--- config.mk ---
export PLATFORM = ihp-sg13g2
export DESIGN_NAME = fetch_controller_flat
export DESIGN_NICKNAME = d
export VERILOG_FILES = /design/src/rtl/fetch_controller_if.sv /design/src/rtl/fetch_controller.sv /design/src/flat_wrapper.sv
export SDC_FILE = /design/constraint.sdc
export NUM_CORES = 1
export LEC_CHECK = 0
export BUFFER_PORTS_ARGS = -buffer_cell sg13g2_buf_2
export CAP_MARGIN = 20
export CORE_MARGIN = 20
export CORE_UTILIZATION = 31
export CTS_CLUSTER_SIZE = 4
export DETAILED_ROUTE_END_ITERATION = 6
export PLACE_DENSITY_LB_ADDON = 0.3
export SLEW_MARGIN = 15
export SYNTH_ARGS = -nofsm -noshare
export SYNTH_HDL_FRONTEND = slang
export SYNTH_SLANG_ARGS = --single-unit
--- constraint.sdc ---
create_clock -name clk -period 2.2 [get_ports clk]
set_input_delay 0.44 -clock clk [delete_from_list [all_inputs] [get_ports clk]]
set_output_delay 0.44 -clock clk [all_outputs]
set_load 0.02 [all_outputs]
--- src/rtl/fetch_controller_if.sv ---
// Bundle of control, loader and fetch-datapath signals around the fetch controller.
// The controller takes the slave view; the core, loader and fetch datapath take the master view.
interface fetch_controller_if #(
    parameter int ADDR_W = 32,
    parameter int DATA_W = 32,
    parameter int CNT_W  = 16
);
    logic              start;
    logic              halt_req;
    logic              stall;
    logic              branch_req;
    logic [ADDR_W-1:0] branch_target;
    logic [ADDR_W-1:0] branchPC;
    logic              ldPC;
    logic              ldNPC;
    logic              ldInst;
    logic              clrPC;
    logic              clrNPC;
    logic              clrInst;
    logic              isBranchTaken;
    logic              load_req;
    logic              load_gnt;
    logic              load_valid;
    logic [ADDR_W-1:0] load_addr;
    logic [DATA_W-1:0] load_data;
    logic              wr;
    logic [ADDR_W-1:0] writeAddr;
    logic [DATA_W-1:0] writeData;
    logic              inst_valid;
    logic              running;
    logic [CNT_W-1:0]  fetch_count;

    modport master (
        output start, halt_req, stall, branch_req, branch_target,
        output load_req, load_valid, load_addr, load_data,
        input  branchPC, ldPC, ldNPC, ldInst, clrPC, clrNPC, clrInst, isBranchTaken,
        input  load_gnt, wr, writeAddr, writeData, inst_valid, running, fetch_count
    );

    modport slave (
        input  start, halt_req, stall, branch_req, branch_target,
        input  load_req, load_valid, load_addr, load_data,
        output branchPC, ldPC, ldNPC, ldInst, clrPC, clrNPC, clrInst, isBranchTaken,
        output load_gnt, wr, writeAddr, writeData, inst_valid, running, fetch_count
    );
endinterface

--- src/rtl/fetch_controller.sv ---
// Two-cycle fetch sequencer (CLEAR, then FETCH/UPDATE pairs) that also hands the
// instruction-memory write port to the program loader whenever fetch is stopped.
module fetch_controller #(
    parameter int ADDR_W = 32,
    parameter int DATA_W = 32,
    parameter int CNT_W  = 16
) (
    input  logic               clk,
    input  logic               reset,
    fetch_controller_if.slave  bus
);
    typedef enum logic [2:0] {
        S_IDLE, S_LOAD, S_CLEAR, S_FETCH, S_UPDATE, S_HALT
    } state_t;

    state_t            r_state, w_next;
    logic              r_br_pend, r_halt, r_inst_valid;
    logic [ADDR_W-1:0] r_branch_pc;
    logic [CNT_W-1:0]  r_count;

    logic              w_run;
    logic              w_ldPC, w_ldNPC, w_ldInst, w_clrPC, w_clrNPC, w_clrInst, w_isbt;
    logic              w_gnt, w_wr;
    logic [ADDR_W-1:0] w_waddr;
    logic [DATA_W-1:0] w_wdata;

    assign w_run = (r_state == S_CLEAR) || (r_state == S_FETCH) || (r_state == S_UPDATE);

    always_comb begin
        w_next   = r_state;
        w_ldPC   = 1'b0;
        w_ldNPC  = 1'b0;
        w_ldInst = 1'b0;
        w_clrPC  = 1'b0;
        w_clrNPC = 1'b0;
        w_clrInst = 1'b0;
        w_isbt   = 1'b0;
        w_gnt    = 1'b0;
        w_wr     = 1'b0;
        w_waddr  = '0;
        w_wdata  = '0;
        case (r_state)
            S_IDLE, S_HALT: begin
                if (bus.load_req)   w_next = S_LOAD;
                else if (bus.start) w_next = S_CLEAR;
            end
            S_LOAD: begin
                w_gnt   = 1'b1;
                w_wr    = bus.load_valid;
                w_waddr = bus.load_addr;
                w_wdata = bus.load_data;
                if (!bus.load_req) w_next = S_IDLE;
            end
            S_CLEAR: begin
                // NPC only clears on a load edge, so ldNPC accompanies clrNPC.
                w_clrPC   = 1'b1;
                w_clrInst = 1'b1;
                w_clrNPC  = 1'b1;
                w_ldNPC   = 1'b1;
                w_next    = S_FETCH;
            end
            S_FETCH: begin
                if (!bus.stall) begin
                    w_ldInst = 1'b1;
                    w_ldNPC  = 1'b1;
                    w_next   = S_UPDATE;
                end
            end
            S_UPDATE: begin
                if (!bus.stall) begin
                    w_ldPC = 1'b1;
                    if (r_br_pend) begin
                        w_isbt    = 1'b1;
                        w_clrInst = 1'b1;
                    end
                    w_next = (r_halt || bus.halt_req) ? S_HALT : S_FETCH;
                end
            end
            default: w_next = S_IDLE;
        endcase
    end

    always_ff @(posedge clk or negedge reset) begin
        if (!reset) begin
            r_state      <= S_IDLE;
            r_br_pend    <= 1'b0;
            r_halt       <= 1'b0;
            r_inst_valid <= 1'b0;
            r_branch_pc  <= '0;
            r_count      <= '0;
        end else begin
            r_state <= w_next;
            // A new branch in the consuming UPDATE re-arms pending with the new target.
            if (w_run && bus.branch_req) begin
                r_branch_pc <= bus.branch_target;
                r_br_pend   <= 1'b1;
            end else if (r_state == S_CLEAR || w_isbt) begin
                r_br_pend   <= 1'b0;
            end
            if (w_run && bus.halt_req)  r_halt <= 1'b1;
            else if (r_state == S_CLEAR) r_halt <= 1'b0;
            if (r_state == S_CLEAR) r_count <= '0;
            else if (w_ldInst)      r_count <= r_count + {{(CNT_W-1){1'b0}}, 1'b1};
            if (w_clrInst)          r_inst_valid <= 1'b0;
            else if (w_ldInst)      r_inst_valid <= 1'b1;
        end
    end

    assign bus.branchPC      = r_branch_pc;
    assign bus.ldPC          = w_ldPC;
    assign bus.ldNPC         = w_ldNPC;
    assign bus.ldInst        = w_ldInst;
    assign bus.clrPC         = w_clrPC;
    assign bus.clrNPC        = w_clrNPC;
    assign bus.clrInst       = w_clrInst;
    assign bus.isBranchTaken = w_isbt;
    assign bus.load_gnt      = w_gnt;
    assign bus.wr            = w_wr;
    assign bus.writeAddr     = w_waddr;
    assign bus.writeData     = w_wdata;
    assign bus.inst_valid    = r_inst_valid;
    assign bus.running       = w_run;
    assign bus.fetch_count   = r_count;
endmodule

--- src/flat_wrapper.sv ---
// flat-port wrapper written by rule: the top's interface ports become plain ports
module fetch_controller_flat 
#(
    parameter int ADDR_W = 32,
    parameter int DATA_W = 32,
    parameter int CNT_W  = 16
)
  (clk, reset, bus_start, bus_halt_req, bus_stall, bus_branch_req, bus_branch_target, bus_load_req, bus_load_valid, bus_load_addr, bus_load_data, bus_branchPC, bus_ldPC, bus_ldNPC, bus_ldInst, bus_clrPC, bus_clrNPC, bus_clrInst, bus_isBranchTaken, bus_load_gnt, bus_wr, bus_writeAddr, bus_writeData, bus_inst_valid, bus_running, bus_fetch_count);
  fetch_controller_if #(.ADDR_W(ADDR_W), .DATA_W(DATA_W), .CNT_W(CNT_W)) bus_i ();
  input  logic clk;
  input  logic reset;
  input wire logic [$bits(bus_i.start)-1:0] bus_start;
  input wire logic [$bits(bus_i.halt_req)-1:0] bus_halt_req;
  input wire logic [$bits(bus_i.stall)-1:0] bus_stall;
  input wire logic [$bits(bus_i.branch_req)-1:0] bus_branch_req;
  input wire logic [$bits(bus_i.branch_target)-1:0] bus_branch_target;
  input wire logic [$bits(bus_i.load_req)-1:0] bus_load_req;
  input wire logic [$bits(bus_i.load_valid)-1:0] bus_load_valid;
  input wire logic [$bits(bus_i.load_addr)-1:0] bus_load_addr;
  input wire logic [$bits(bus_i.load_data)-1:0] bus_load_data;
  output wire logic [$bits(bus_i.branchPC)-1:0] bus_branchPC;
  output wire logic [$bits(bus_i.ldPC)-1:0] bus_ldPC;
  output wire logic [$bits(bus_i.ldNPC)-1:0] bus_ldNPC;
  output wire logic [$bits(bus_i.ldInst)-1:0] bus_ldInst;
  output wire logic [$bits(bus_i.clrPC)-1:0] bus_clrPC;
  output wire logic [$bits(bus_i.clrNPC)-1:0] bus_clrNPC;
  output wire logic [$bits(bus_i.clrInst)-1:0] bus_clrInst;
  output wire logic [$bits(bus_i.isBranchTaken)-1:0] bus_isBranchTaken;
  output wire logic [$bits(bus_i.load_gnt)-1:0] bus_load_gnt;
  output wire logic [$bits(bus_i.wr)-1:0] bus_wr;
  output wire logic [$bits(bus_i.writeAddr)-1:0] bus_writeAddr;
  output wire logic [$bits(bus_i.writeData)-1:0] bus_writeData;
  output wire logic [$bits(bus_i.inst_valid)-1:0] bus_inst_valid;
  output wire logic [$bits(bus_i.running)-1:0] bus_running;
  output wire logic [$bits(bus_i.fetch_count)-1:0] bus_fetch_count;
  assign bus_i.start = bus_start;
  assign bus_i.halt_req = bus_halt_req;
  assign bus_i.stall = bus_stall;
  assign bus_i.branch_req = bus_branch_req;
  assign bus_i.branch_target = bus_branch_target;
  assign bus_i.load_req = bus_load_req;
  assign bus_i.load_valid = bus_load_valid;
  assign bus_i.load_addr = bus_load_addr;
  assign bus_i.load_data = bus_load_data;
  assign bus_branchPC = bus_i.branchPC;
  assign bus_ldPC = bus_i.ldPC;
  assign bus_ldNPC = bus_i.ldNPC;
  assign bus_ldInst = bus_i.ldInst;
  assign bus_clrPC = bus_i.clrPC;
  assign bus_clrNPC = bus_i.clrNPC;
  assign bus_clrInst = bus_i.clrInst;
  assign bus_isBranchTaken = bus_i.isBranchTaken;
  assign bus_load_gnt = bus_i.load_gnt;
  assign bus_wr = bus_i.wr;
  assign bus_writeAddr = bus_i.writeAddr;
  assign bus_writeData = bus_i.writeData;
  assign bus_inst_valid = bus_i.inst_valid;
  assign bus_running = bus_i.running;
  assign bus_fetch_count = bus_i.fetch_count;
  fetch_controller #(.ADDR_W(ADDR_W), .DATA_W(DATA_W), .CNT_W(CNT_W)) u_core (.clk(clk), .reset(reset), .bus(bus_i));
endmodule
==> flow_summary_export.csv, run 1 <==
group,metric,value,unit
routing,routed_wl,15400,µm
clock_tree,htree_levels,3,
sta,grt_setup_unrepaired,"false",
pwr,p_leak,589,nW
placement,place_congestion,0.660,
routing,viasPerCell,5.17,
critical_path,r2r_cells,6,
sta,drv_fanout,0,
synthesis,syn_area,5120,µm²
critical_path,cp_max_fo,8,
routing,wl_per_cell,29.1,µm
global_routing,metal4_usage,0,%
die,dieArea,28400,µm²
synthesis,synth.distinct_cells,31,
synthesis,synth_comb_area_leader,"simple AND/OR/NAND/NOR gates",
sta,finalCritPeriodShare,82.0,%
die,initial_utilization,32.0,%
synthesis,syn_nets,383,
global_routing,grt_pass1_wl,22500,µm
critical_path,critPathArrivalTime,1360,ps
flow_run,cap_violations,0,
die,row_count,33,
global_routing,antenna_found_initial,0,
sta,slew_viol_final,0,
critical_path,r2r_slack,720,ps
critical_path,worst_setup_path_start_kind,"register",
synthesis,ys_warn_count,1,
sta,clock_skew,9.55,ps
routing,num_vias,2737,
sta,clock.fmax,0.555,GHz
clock_tree,clk_pin_slew,60,ps
synthesis,yosys-top-cells-count,"and2_1 (74), dfrbpq_1 (54), mux2_1 (38), nor2_1 (17), o21ai_1 (10)",
clock_tree,post-cts-setup-buffers,0,
layout,n_antenna_cell,0,
synthesis,yosysTopAreaCell,"dfrbpq_1",
critical_path,path_class,"register to output port",
layout,post-route-cell-area,7300,µm²
layout,layout.nets,633,
synthesis,ys_ff_latch,54,
pwr,totalPowerFinal,0.00444,W
global_routing,grt.busiest_layer,"Metal2",
synthesis,postSynthAreaPerCell,18.3,µm²
layout,fin_cells,529,
synthesis,synth_ff_type,"dfrbpq_1",
clock_tree,cts_tree,"built",
pwr,power.density,608,nW/µm²
synthesis,yosysSeqAreaShare,51.7,%
global_routing,grtUsagemetal3,12.8,%
clock_tree,insertion_delay,230,ps
global_routing,gr-usage-all-layers,7.18,%
sta,fin_crit,1800,ps
routing,drtPass1Iterations,4,
layout,drive_above_1_share,45.4,%
global_routing,grt-ovfl-total,0,
clock_tree,cts_resized,0,
clock_tree,clockRootBuffer,"buf_4",
clock_tree,cts_max_path_buffers,2,
die,die-height,168,µm
global_routing,use_metal2,16.3,%
critical_path,cp.required,1760,ps
clock_tree,cts_inserted_buffers,9,
critical_path,rr_endpoint,"u_core.bus.branchPC[26]$_DFFE_PN0P_",
routing,drc,0,
critical_path,startpoint,"u_core.r_state[0]$_DFFE_PN0P_",
die,io-pin-count,227,
synthesis,yosys.area_share.simple,23.4,%
clock_tree,cts_num_sinks,54,
routing,drtIter0Drc,83,
global_routing,grt_pass1_vias,2932,
sta,setup_viol,0,
placement,dpl_cell_area,7160,µm²
sta,tightest_slew,441,ps
synthesis,synth-xor-area-share,1.13,%
min_path,holdCritPathClass,"register to register",
synthesis,synth_most_common_cell,"and2_1",
clock_tree,cts_hold_buf,0,
sta,tns,0,ps
sta,slew_headroom,82.4,%
outcome,status,"finished, final reports clean",
die,n_tap_cell,0,
die,coreArea,16000,µm²
layout,multiInputGateArea,2180,µm²
pwr,ir_drop,0.00914,V
critical_path,rr_startpoint,"u_core.r_state[2]$_DFFE_PN0P_",
die,die_x,168,µm
synthesis,synthCells,279,
layout,area.sequential,2650,µm²
synthesis,ys_top_cells_by_area,"dfrbpq_1 (52%), mux2_1 (13%), and2_1 (13%)",
global_routing,grt_max_degree,9,
placement,port_buffers,226,
synthesis,synth_compound_area_share,4.64,%
routing,ant_nets,0,
layout,synthToLayoutAreaGrowth,42.7,%
synthesis,synthMuxAreaShare,13.5,%
synthesis,yosys.area.top_type_share,51.7,%
critical_path,crit_path_end_kind,"output port",
layout,fillers,977,
critical_path,critical_path.endpoint,"bus_writeData[4]",
placement,dp_hpwl,13300,µm
placement,place_inst,518,
sta,hold_violations,0,
-- power by group --
part,switching [W],internal (W),total (W)
clock network,0.000207,0.000154,0.000361
registers,0.000136,0.00184,0.00198
logic,0.00116,0.000934,0.00210
total,0.00151,0.00293,0.00444
-- placed cells by master (no fill, tap or decap), drive strengths merged --
cell    netlist  layout
a21o          3       3
a21oi         8       8
a221oi        1       1
a22oi         2       2
and2         74      74
and4          1       1
buf          17     265
dfrbpq       54      54
inv          10      12
mux2         38      38
nand2         9       9
nand2b        4       4
nand3         4       4
nand4         4       4
nor2         17      17
nor2b         2       2
nor3          8       8
nor4          3       3
o21ai        10      10
or2           1       1
or3           5       5
xnor2         2       2
xor2          2       2
-- cells by family (layout without fill, tap and decap cells) --
group | after synthesis | in the layout
AOI/OAI and AO/OA | 24 | 24
muxes | 38 | 38
DFF | 54 | 54
buffers and inverters | 27 | 277
and+or+nand+nor | 132 | 132
xor gates and xnor gates | 4 | 4
-- sequential cells by signal (all words and copies together) (netlist names) --
| signal | flops |
|---|---|
| u_core.bus.inst_valid | 1 |
| u_core.r_state | 3 |
| u_core.r_halt | 1 |
| u_core.bus.branchPC | 32 |
| u_core.bus.fetch_count | 16 |
| u_core.r_br_pend | 1 |
-- area by class of cell --
cell class | count | area share, %
Clock buffer | 9 | 1.79
Clock inverter | 2 | 0.149
Inverter | 10 | 0.770
Multi-Input combinational cell | 198 | 29.9
Sequential cell | 54 | 36.2
Timing Repair Buffer | 256 | 31.2
-- worst min-delay path by stage --
stage                                             start                             endpoint  cells past startpoint
floorplan                  u_core.r_br_pend$_DFFE_PN0P_         u_core.r_br_pend$_DFFE_PN0P_                      2
global placement           u_core.r_br_pend$_DFFE_PN0P_         u_core.r_br_pend$_DFFE_PN0P_                      2
detailed placement         u_core.r_br_pend$_DFFE_PN0P_         u_core.r_br_pend$_DFFE_PN0P_                      2
CTS                           u_core.r_halt$_DFFE_PN0P_            u_core.r_halt$_DFFE_PN0P_                      2
global route         u_core.bus.branchPC[9]$_DFFE_PN0P_   u_core.bus.branchPC[9]$_DFFE_PN0P_                      1
finish              u_core.bus.branchPC[28]$_DFFE_PN0P_  u_core.bus.branchPC[28]$_DFFE_PN0P_                      1
-- worst max-delay path: stages (launching register included) --
cell	delay [ps]
dfrbpq_1	220
inv_1	80
nor3_1	260
buf_1	190
buf_1	160
and2_1	120
buf_2	100
-- stage by stage --
step | worst slack (ps) | hold slack, ps | util [%]
after floorplan | 746 | 281 | -
after global placement | 665 | 294 | 44.8
after detailed placement | 597 | 306 | 44.8
after CTS | 352 | 325 | 45.7
after global routing | 211 | 335 | 45.7
final | 397 | 320 | 45.7
-- per-layer routing --
metal / up-vias / wire [µm]
Metal5: - / 0
Metal4: 0 / 86
Metal3: 19 / 7710
Metal1: 1472 / -
Metal2: 1246 / 7590
No activity file was read; power rests on OpenSTA's default activity.
==> run 2: changes to the inputs <==
==> constraint.sdc (replaced) <==
create_clock -name clk -period 1.8 [get_ports clk]
set_input_delay 0.36 -clock clk [delete_from_list [all_inputs] [get_ports clk]]
set_output_delay 0.36 -clock clk [all_outputs]
set_load 0.02 [all_outputs]
==> run 2 against run 1 <==
Effect of this change: clock power up 23%; critical path depth up 1; non-clock buffer count up 3; via count up 0.18%; die area unchanged; register-to-register slack worse by 410 ps; sequential cell count unchanged.
==> flow_summary_export.csv, run 2 (same netlist as run 1, synthesis figures left out) <==
group,metric,value,unit
outcome,status,"finished, final reports clean",
layout,mostFrequentLayoutCells,"buf_2 (234), and2_1 (74), dfrbpq_1 (54)",
sta,setup_slack,151,ps
sta,setup_viol,0,
layout,n_antenna_cell,0,
critical_path,cp.required,1440,ps
clock_tree,cts_max_path_buffers,2,
sta,slew_headroom,85.0,%
routing,viasPerCell,5.15,
global_routing,antenna_found_initial,0,
die,die-height,168,µm
pwr,p_leak,588,nW
critical_path,critPathArrivalTime,1290,ps
clock_tree,clk_pin_slew,50,ps
sta,finalCritPeriodShare,91.6,%
placement,dp_hpwl,13300,µm
clock_tree,insertion_delay,230,ps
pwr,power.density,742,nW/µm²
layout,final_common_cell,"buf_2",
pwr,p_seq_share,44.5,%
clock_tree,post-cts-setup-buffers,0,
global_routing,gr-usage-all-layers,7.20,%
clock_tree,cts_resized,0,
global_routing,grt_max_degree,9,
clock_tree,htree_levels,3,
clock_tree,cts_inserted_buffers,9,
die,row_count,33,
clock_tree,clockRootBuffer,"buf_4",
pwr,totalPowerFinal,0.00545,W
sta,clock_skew,3.76,ps
sta,drv_fanout,0,
die,coreArea,16000,µm²
routing,routed_wl,15500,µm
pwr,power_frac_clock,8.2,%
sta,grt_setup_unrepaired,"false",
layout,post-route-cell-area,7350,µm²
sta,hold_violations,0,
die,initial_utilization,32.0,%
routing,drtIter0Drc,70,
pwr,ir_drop,0.00754,V
pwr,switchingPower,0.00185,W
layout,drive_above_1_share,47.0,%
placement,port_buffers,226,
placement,dp_slack,307,ps
die,io-pin-count,227,
die,n_tap_cell,0,
layout,layout.nets,636,
pwr,cell_internal_pwr,0.00361,W
global_routing,grt_pass1_wl,22400,µm
sta,tightest_slew,375,ps
routing,wl_per_cell,29.1,µm
sta,fin_crit,1650,ps
layout,synthToLayoutAreaGrowth,43.7,%
sta,tns,0,ps
die,dieArea,28400,µm²
pwr,p_comb_share,47.4,%
clock_tree,cts_tree,"built",
critical_path,path_class,"register to output port",
global_routing,grt_pass1_vias,2943,
routing,num_vias,2742,
clock_tree,cts_hold_buf,0,
sta,clock.fmax,0.606,GHz
sta,slew_viol_final,0,
flow_run,cap_violations,0,
layout,largest_reg_flops,32,
routing,drc,0,
critical_path,r2r_slack,310,ps
global_routing,grt-ovfl-total,0,
critical_path,worst_setup_path_start_kind,"register",
routing,drtPass1Iterations,4,
placement,place_congestion,0.658,
pwr,p_sw_share,33.9,%
critical_path,cp_max_fo,8,
placement,dpl_cell_area,7190,µm²
critical_path,crit_path_end_kind,"output port",
routing,ant_nets,0,
min_path,holdCritPathClass,"register to register",
clock_tree,cts_num_sinks,54,
die,die_x,168,µm
[run 2: routing by layer]
metal / vias up / routed length [µm] / track usage, %
Metal1: 1474 / - / -
Metal2: 1248 / 7670 / 16.4
Metal3: 20 / 7750 / 12.8
Metal4: 0 / 55 / 0
Metal5: - / 0 / 0
[run 2: per-stage QoR]
step / hold slack (ps) / util, % / instances
after floorplan: 281 / - / 279
after global placement: 301 / 45.0 / 521
after detailed placement: 307 / 45.0 / 521
after CTS: 304 / 45.8 / 532
after global routing: 287 / 46.0 / 532
final: 315 / 46.0 / 532
[run 2: final timing paths]
check                                                        endpoint                           from  depth (start not counted)
worst max-delay path                                 bus_writeAddr[5]  u_core.r_state[0]$_DFFE_PN0P_                          7
worst min-delay path                     u_core.r_br_pend$_DFFE_PN0P_   u_core.r_br_pend$_DFFE_PN0P_                          2
worst max register to register     u_core.bus.branchPC[7]$_DFFE_PN0P_  u_core.r_state[2]$_DFFE_PN0P_                          7
worst min register to register           u_core.r_br_pend$_DFFE_PN0P_   u_core.r_br_pend$_DFFE_PN0P_                          2
max in group asynchronous         u_core.bus.branchPC[31]$_DFFE_PN0P_                          reset                          3
min in group asynchronous       u_core.bus.fetch_count[9]$_DFFE_PN0P_                          reset                          2
[run 2: area by class of cell]
type / instances / area [µm²]
inverter: 10 / 56.2
multi-input combinational: 198 / 2200
timing repair buffer: 259 / 2310
clock inverter: 2 / 10.9
clock buffer: 9 / 131
sequential: 54 / 2650
fill: 972 / 8630
[run 2: critical path, stage by stage, from the launching register on]
cell      delay [ps]
dfrbpq_1         230
inv_1            100
nor3_2           120
buf_1            110
buf_1            150
buf_2            140
and2_1           100
buf_2            100
[run 2: power by group through the flow]
stage | registers, W | clock network, W | logic [W]
floorplan | 0.00265 | 0 | 0.00135
global route | 0.00246 | 0.000505 | 0.00278
detailed placement | 0.00244 | 0 | 0.00258
CTS | 0.00242 | 0.000464 | 0.00260
global placement | 0.00243 | 0 | 0.00256
finish | 0.00243 | 0.000445 | 0.00258
==> run 3: changes to the inputs <==
--- a/config.mk
+++ b/config.mk
@@ -12,6 +12,7 @@
 export CTS_CLUSTER_SIZE = 4
 export DETAILED_ROUTE_END_ITERATION = 6
 export PLACE_DENSITY_LB_ADDON = 0.3
+export SETUP_SLACK_MARGIN = 0.5
 export SLEW_MARGIN = 15
 export SYNTH_ARGS = -nofsm -noshare
 export SYNTH_HDL_FRONTEND = slang
==> run 3 against run 2 <==
Effect of this change: utilization rose by 11 points; cell count rose by 7.0%; combinational power rose by 63%; non-clock buffer count rose by 37; power rose by 30%; count of clock-buffer cells in the layout did not move; register-to-register slack improved by 130 ps; die area did not move; clock power barely moved; final area rose by 24%; via count rose by 13%; maximum frequency rose by 15%; largest cell class is now non-clock buffers.
==> flow_summary_export.csv, run 3 (same netlist as run 1, synthesis figures left out) <==
group,metric,value,unit
outcome,status,"finished, final reports clean",
routing,wl_per_cell,31.8,µm
pwr,p_sw_share,31.0,%
die,dieArea,28400,µm²
routing,routed_wl,18100,µm
global_routing,gr-usage-all-layers,7.85,%
sta,slew_headroom,82.4,%
min_path,hold_end,"u_core.r_halt$_DFFE_PN0P_",
clock_tree,clk_pin_slew,50,ps
layout,drive_above_1_share,52.0,%
clock_tree,clockRootBuffer,"buf_4",
routing,num_vias,3087,
critical_path,rr_startpoint,"u_core.r_state[1]$_DFFE_PN0P_",
critical_path,r2r_cells,8,
routing,viasPerCell,5.43,
critical_path,critPathArrivalTime,1080,ps
layout,mostFrequentLayoutCells,"buf_2 (174), buf_8 (73), and2_1 (59)",
routing,drtIter0Drc,147,
sta,clock.fmax,0.696,GHz
critical_path,cp_common_cell,"buf_8",
critical_path,crit_buf_inv,5,
clock_tree,cts_tree,"built",
pwr,p_leak,536,nW
critical_path,rr_endpoint,"u_core.bus.fetch_count[13]$_DFFE_PN0P_",
critical_path,cp_max_fo,8,
die,die_x,168,µm
routing,drtPass1Iterations,4,
sta,slew_viol_final,0,
global_routing,grt_max_degree,9,
pwr,p_comb_share,59.4,%
placement,place_congestion,0.658,
global_routing,grt-ovfl-total,0,
critical_path,crit_path_end_kind,"output port",
layout,post-route-cell-area,9120,µm²
min_path,holdCritPathClass,"input port to register",
pwr,power.density,776,nW/µm²
clock_tree,insertion_delay,230,ps
critical_path,cpPeakStageDelay,210,ps
critical_path,cp_top_family,"buffers and inverters",
clock_tree,cts_hold_buf,0,
layout,synthToLayoutAreaGrowth,78.2,%
die,io-pin-count,227,
sta,fin_crit,1440,ps
placement,dpl_cell_area,7190,µm²
clock_tree,htree_levels,3,
layout,final_util,57.1,%
placement,dp_hpwl,13300,µm
die,row_count,33,
layout,final_common_cell,"buf_2",
global_routing,grt_pass1_wl,24200,µm
flow_run,cap_violations,0,
sta,hold_ws,313,ps
global_routing,grt_pass1_vias,3124,
clock_tree,cts_inserted_buffers,9,
pwr,cell_internal_pwr,0.00488,W
critical_path,cp.required,1440,ps
sta,grt_setup_unrepaired,"true",
critical_path,r2r_slack,440,ps
die,coreArea,16000,µm²
critical_path,worst_setup_path_start_kind,"register",
clock_tree,cts_num_sinks,54,
pwr,power_frac_clock,6.3,%
sta,clock_skew,5.20,ps
die,die-height,168,µm
critical_path,startpoint,"u_core.r_state[0]$_DFFE_PN0P_",
min_path,min_path_cells,3,
routing,drc,0,
placement,port_buffers,226,
sta,hold_violations,0,
die,n_tap_cell,0,
critical_path,crit_chain,"inv_4 > nor3_2 > buf_2 > buf_8 > buf_16 > and2_1 > buf_8",
layout,n_antenna_cell,0,
clock_tree,cts_max_path_buffers,2,
routing,ant_nets,0,
sta,setup_viol,0,
sta,tightest_slew,441,ps
min_path,worstHoldStart,"bus_halt_req",
pwr,switchingPower,0.00219,W
pwr,totalPowerFinal,0.00708,W
sta,drv_fanout,0,
critical_path,path_class,"register to output port",
sta,finalCritPeriodShare,79.8,%
die,initial_utilization,32.0,%
layout,largest_reg_flops,32,
critical_path,cp_slowest_cell,"dfrbpq_2",
pwr,p_seq_share,34.3,%
layout,layout.nets,673,
sta,tns,0,ps
pwr,ir_drop,0.00716,V
global_routing,antenna_found_initial,0,
-- run 3: cell types whose count changed in the layout (fill, tap and decap cells not counted), sizes merged --
cell and change:
buf +37
-- run 3: worst max path at each step --
stage                                          to  depth (start not counted)  slack [ps]
6_report                         bus_writeAddr[6]                          7         360
5_1_grt                          bus_writeAddr[6]                          7         290
4_1_cts                          bus_writeData[1]                          6         380
3_5_place_dp                     bus_writeData[7]                          7         310
3_3_place_gp   u_core.bus.branchPC[8]$_DFFE_PN0P_                          7         330
2_1_floorplan                           bus_clrPC                          6         500
-- run 3: worst register-to-register path: cells and delay by family (launching register included) --
kind / cells / stage delay [ps]
mux: 1 / 200
buf+inv: 4 / 420
flops: 1 / 220
simple gates: 3 / 430
-- run 3: repair_timing --
action	4_1_cts	5_1_grt
pin swaps	50	26
gates resized for setup	96	58
endpoints found under the setup margin	101	87
setup buffers	17	20
-- run 3: cell type report --
cell class	count	area, µm²
Clock buffer	9	131
Sequential cell	54	2650
Multi-Input combinational cell	198	2260
Fill cell	839	6860
Timing Repair Buffer	296	4010
Clock inverter	2	10.9
Inverter	10	65.3
-- run 3: power groups by stage --
stage | registers, W | clock network [W] | logic, W
floorplan | 0.00265 | 0 | 0.00135
global placement | 0.00243 | 0 | 0.00256
detailed placement | 0.00244 | 0 | 0.00258
CTS | 0.00243 | 0.000464 | 0.00362
global route | 0.00246 | 0.000505 | 0.00438
finish | 0.00243 | 0.000446 | 0.00420
-- run 3: metrics by stage --
step / cells / setup slack, ps
floorplan: 279 / 503
global placement: 521 / 325
detailed placement: 521 / 307
CTS: 549 / 380
global route: 569 / 286
finish: 569 / 363
-- run 3: per-layer routing --
| metal | vias up | track usage, % | wire [µm] | share of wire (%) |
|---|---|---|---|---|
| Metal5 | - | 0 | 0 | 0 |
| Metal4 | 0 | 0.242 | 480 | 2.7 |
| Metal3 | 69 | 13.2 | 8370 | 46 |
| Metal2 | 1465 | 18.6 | 9230 | 51 |
| Metal1 | 1553 | - | - | - |
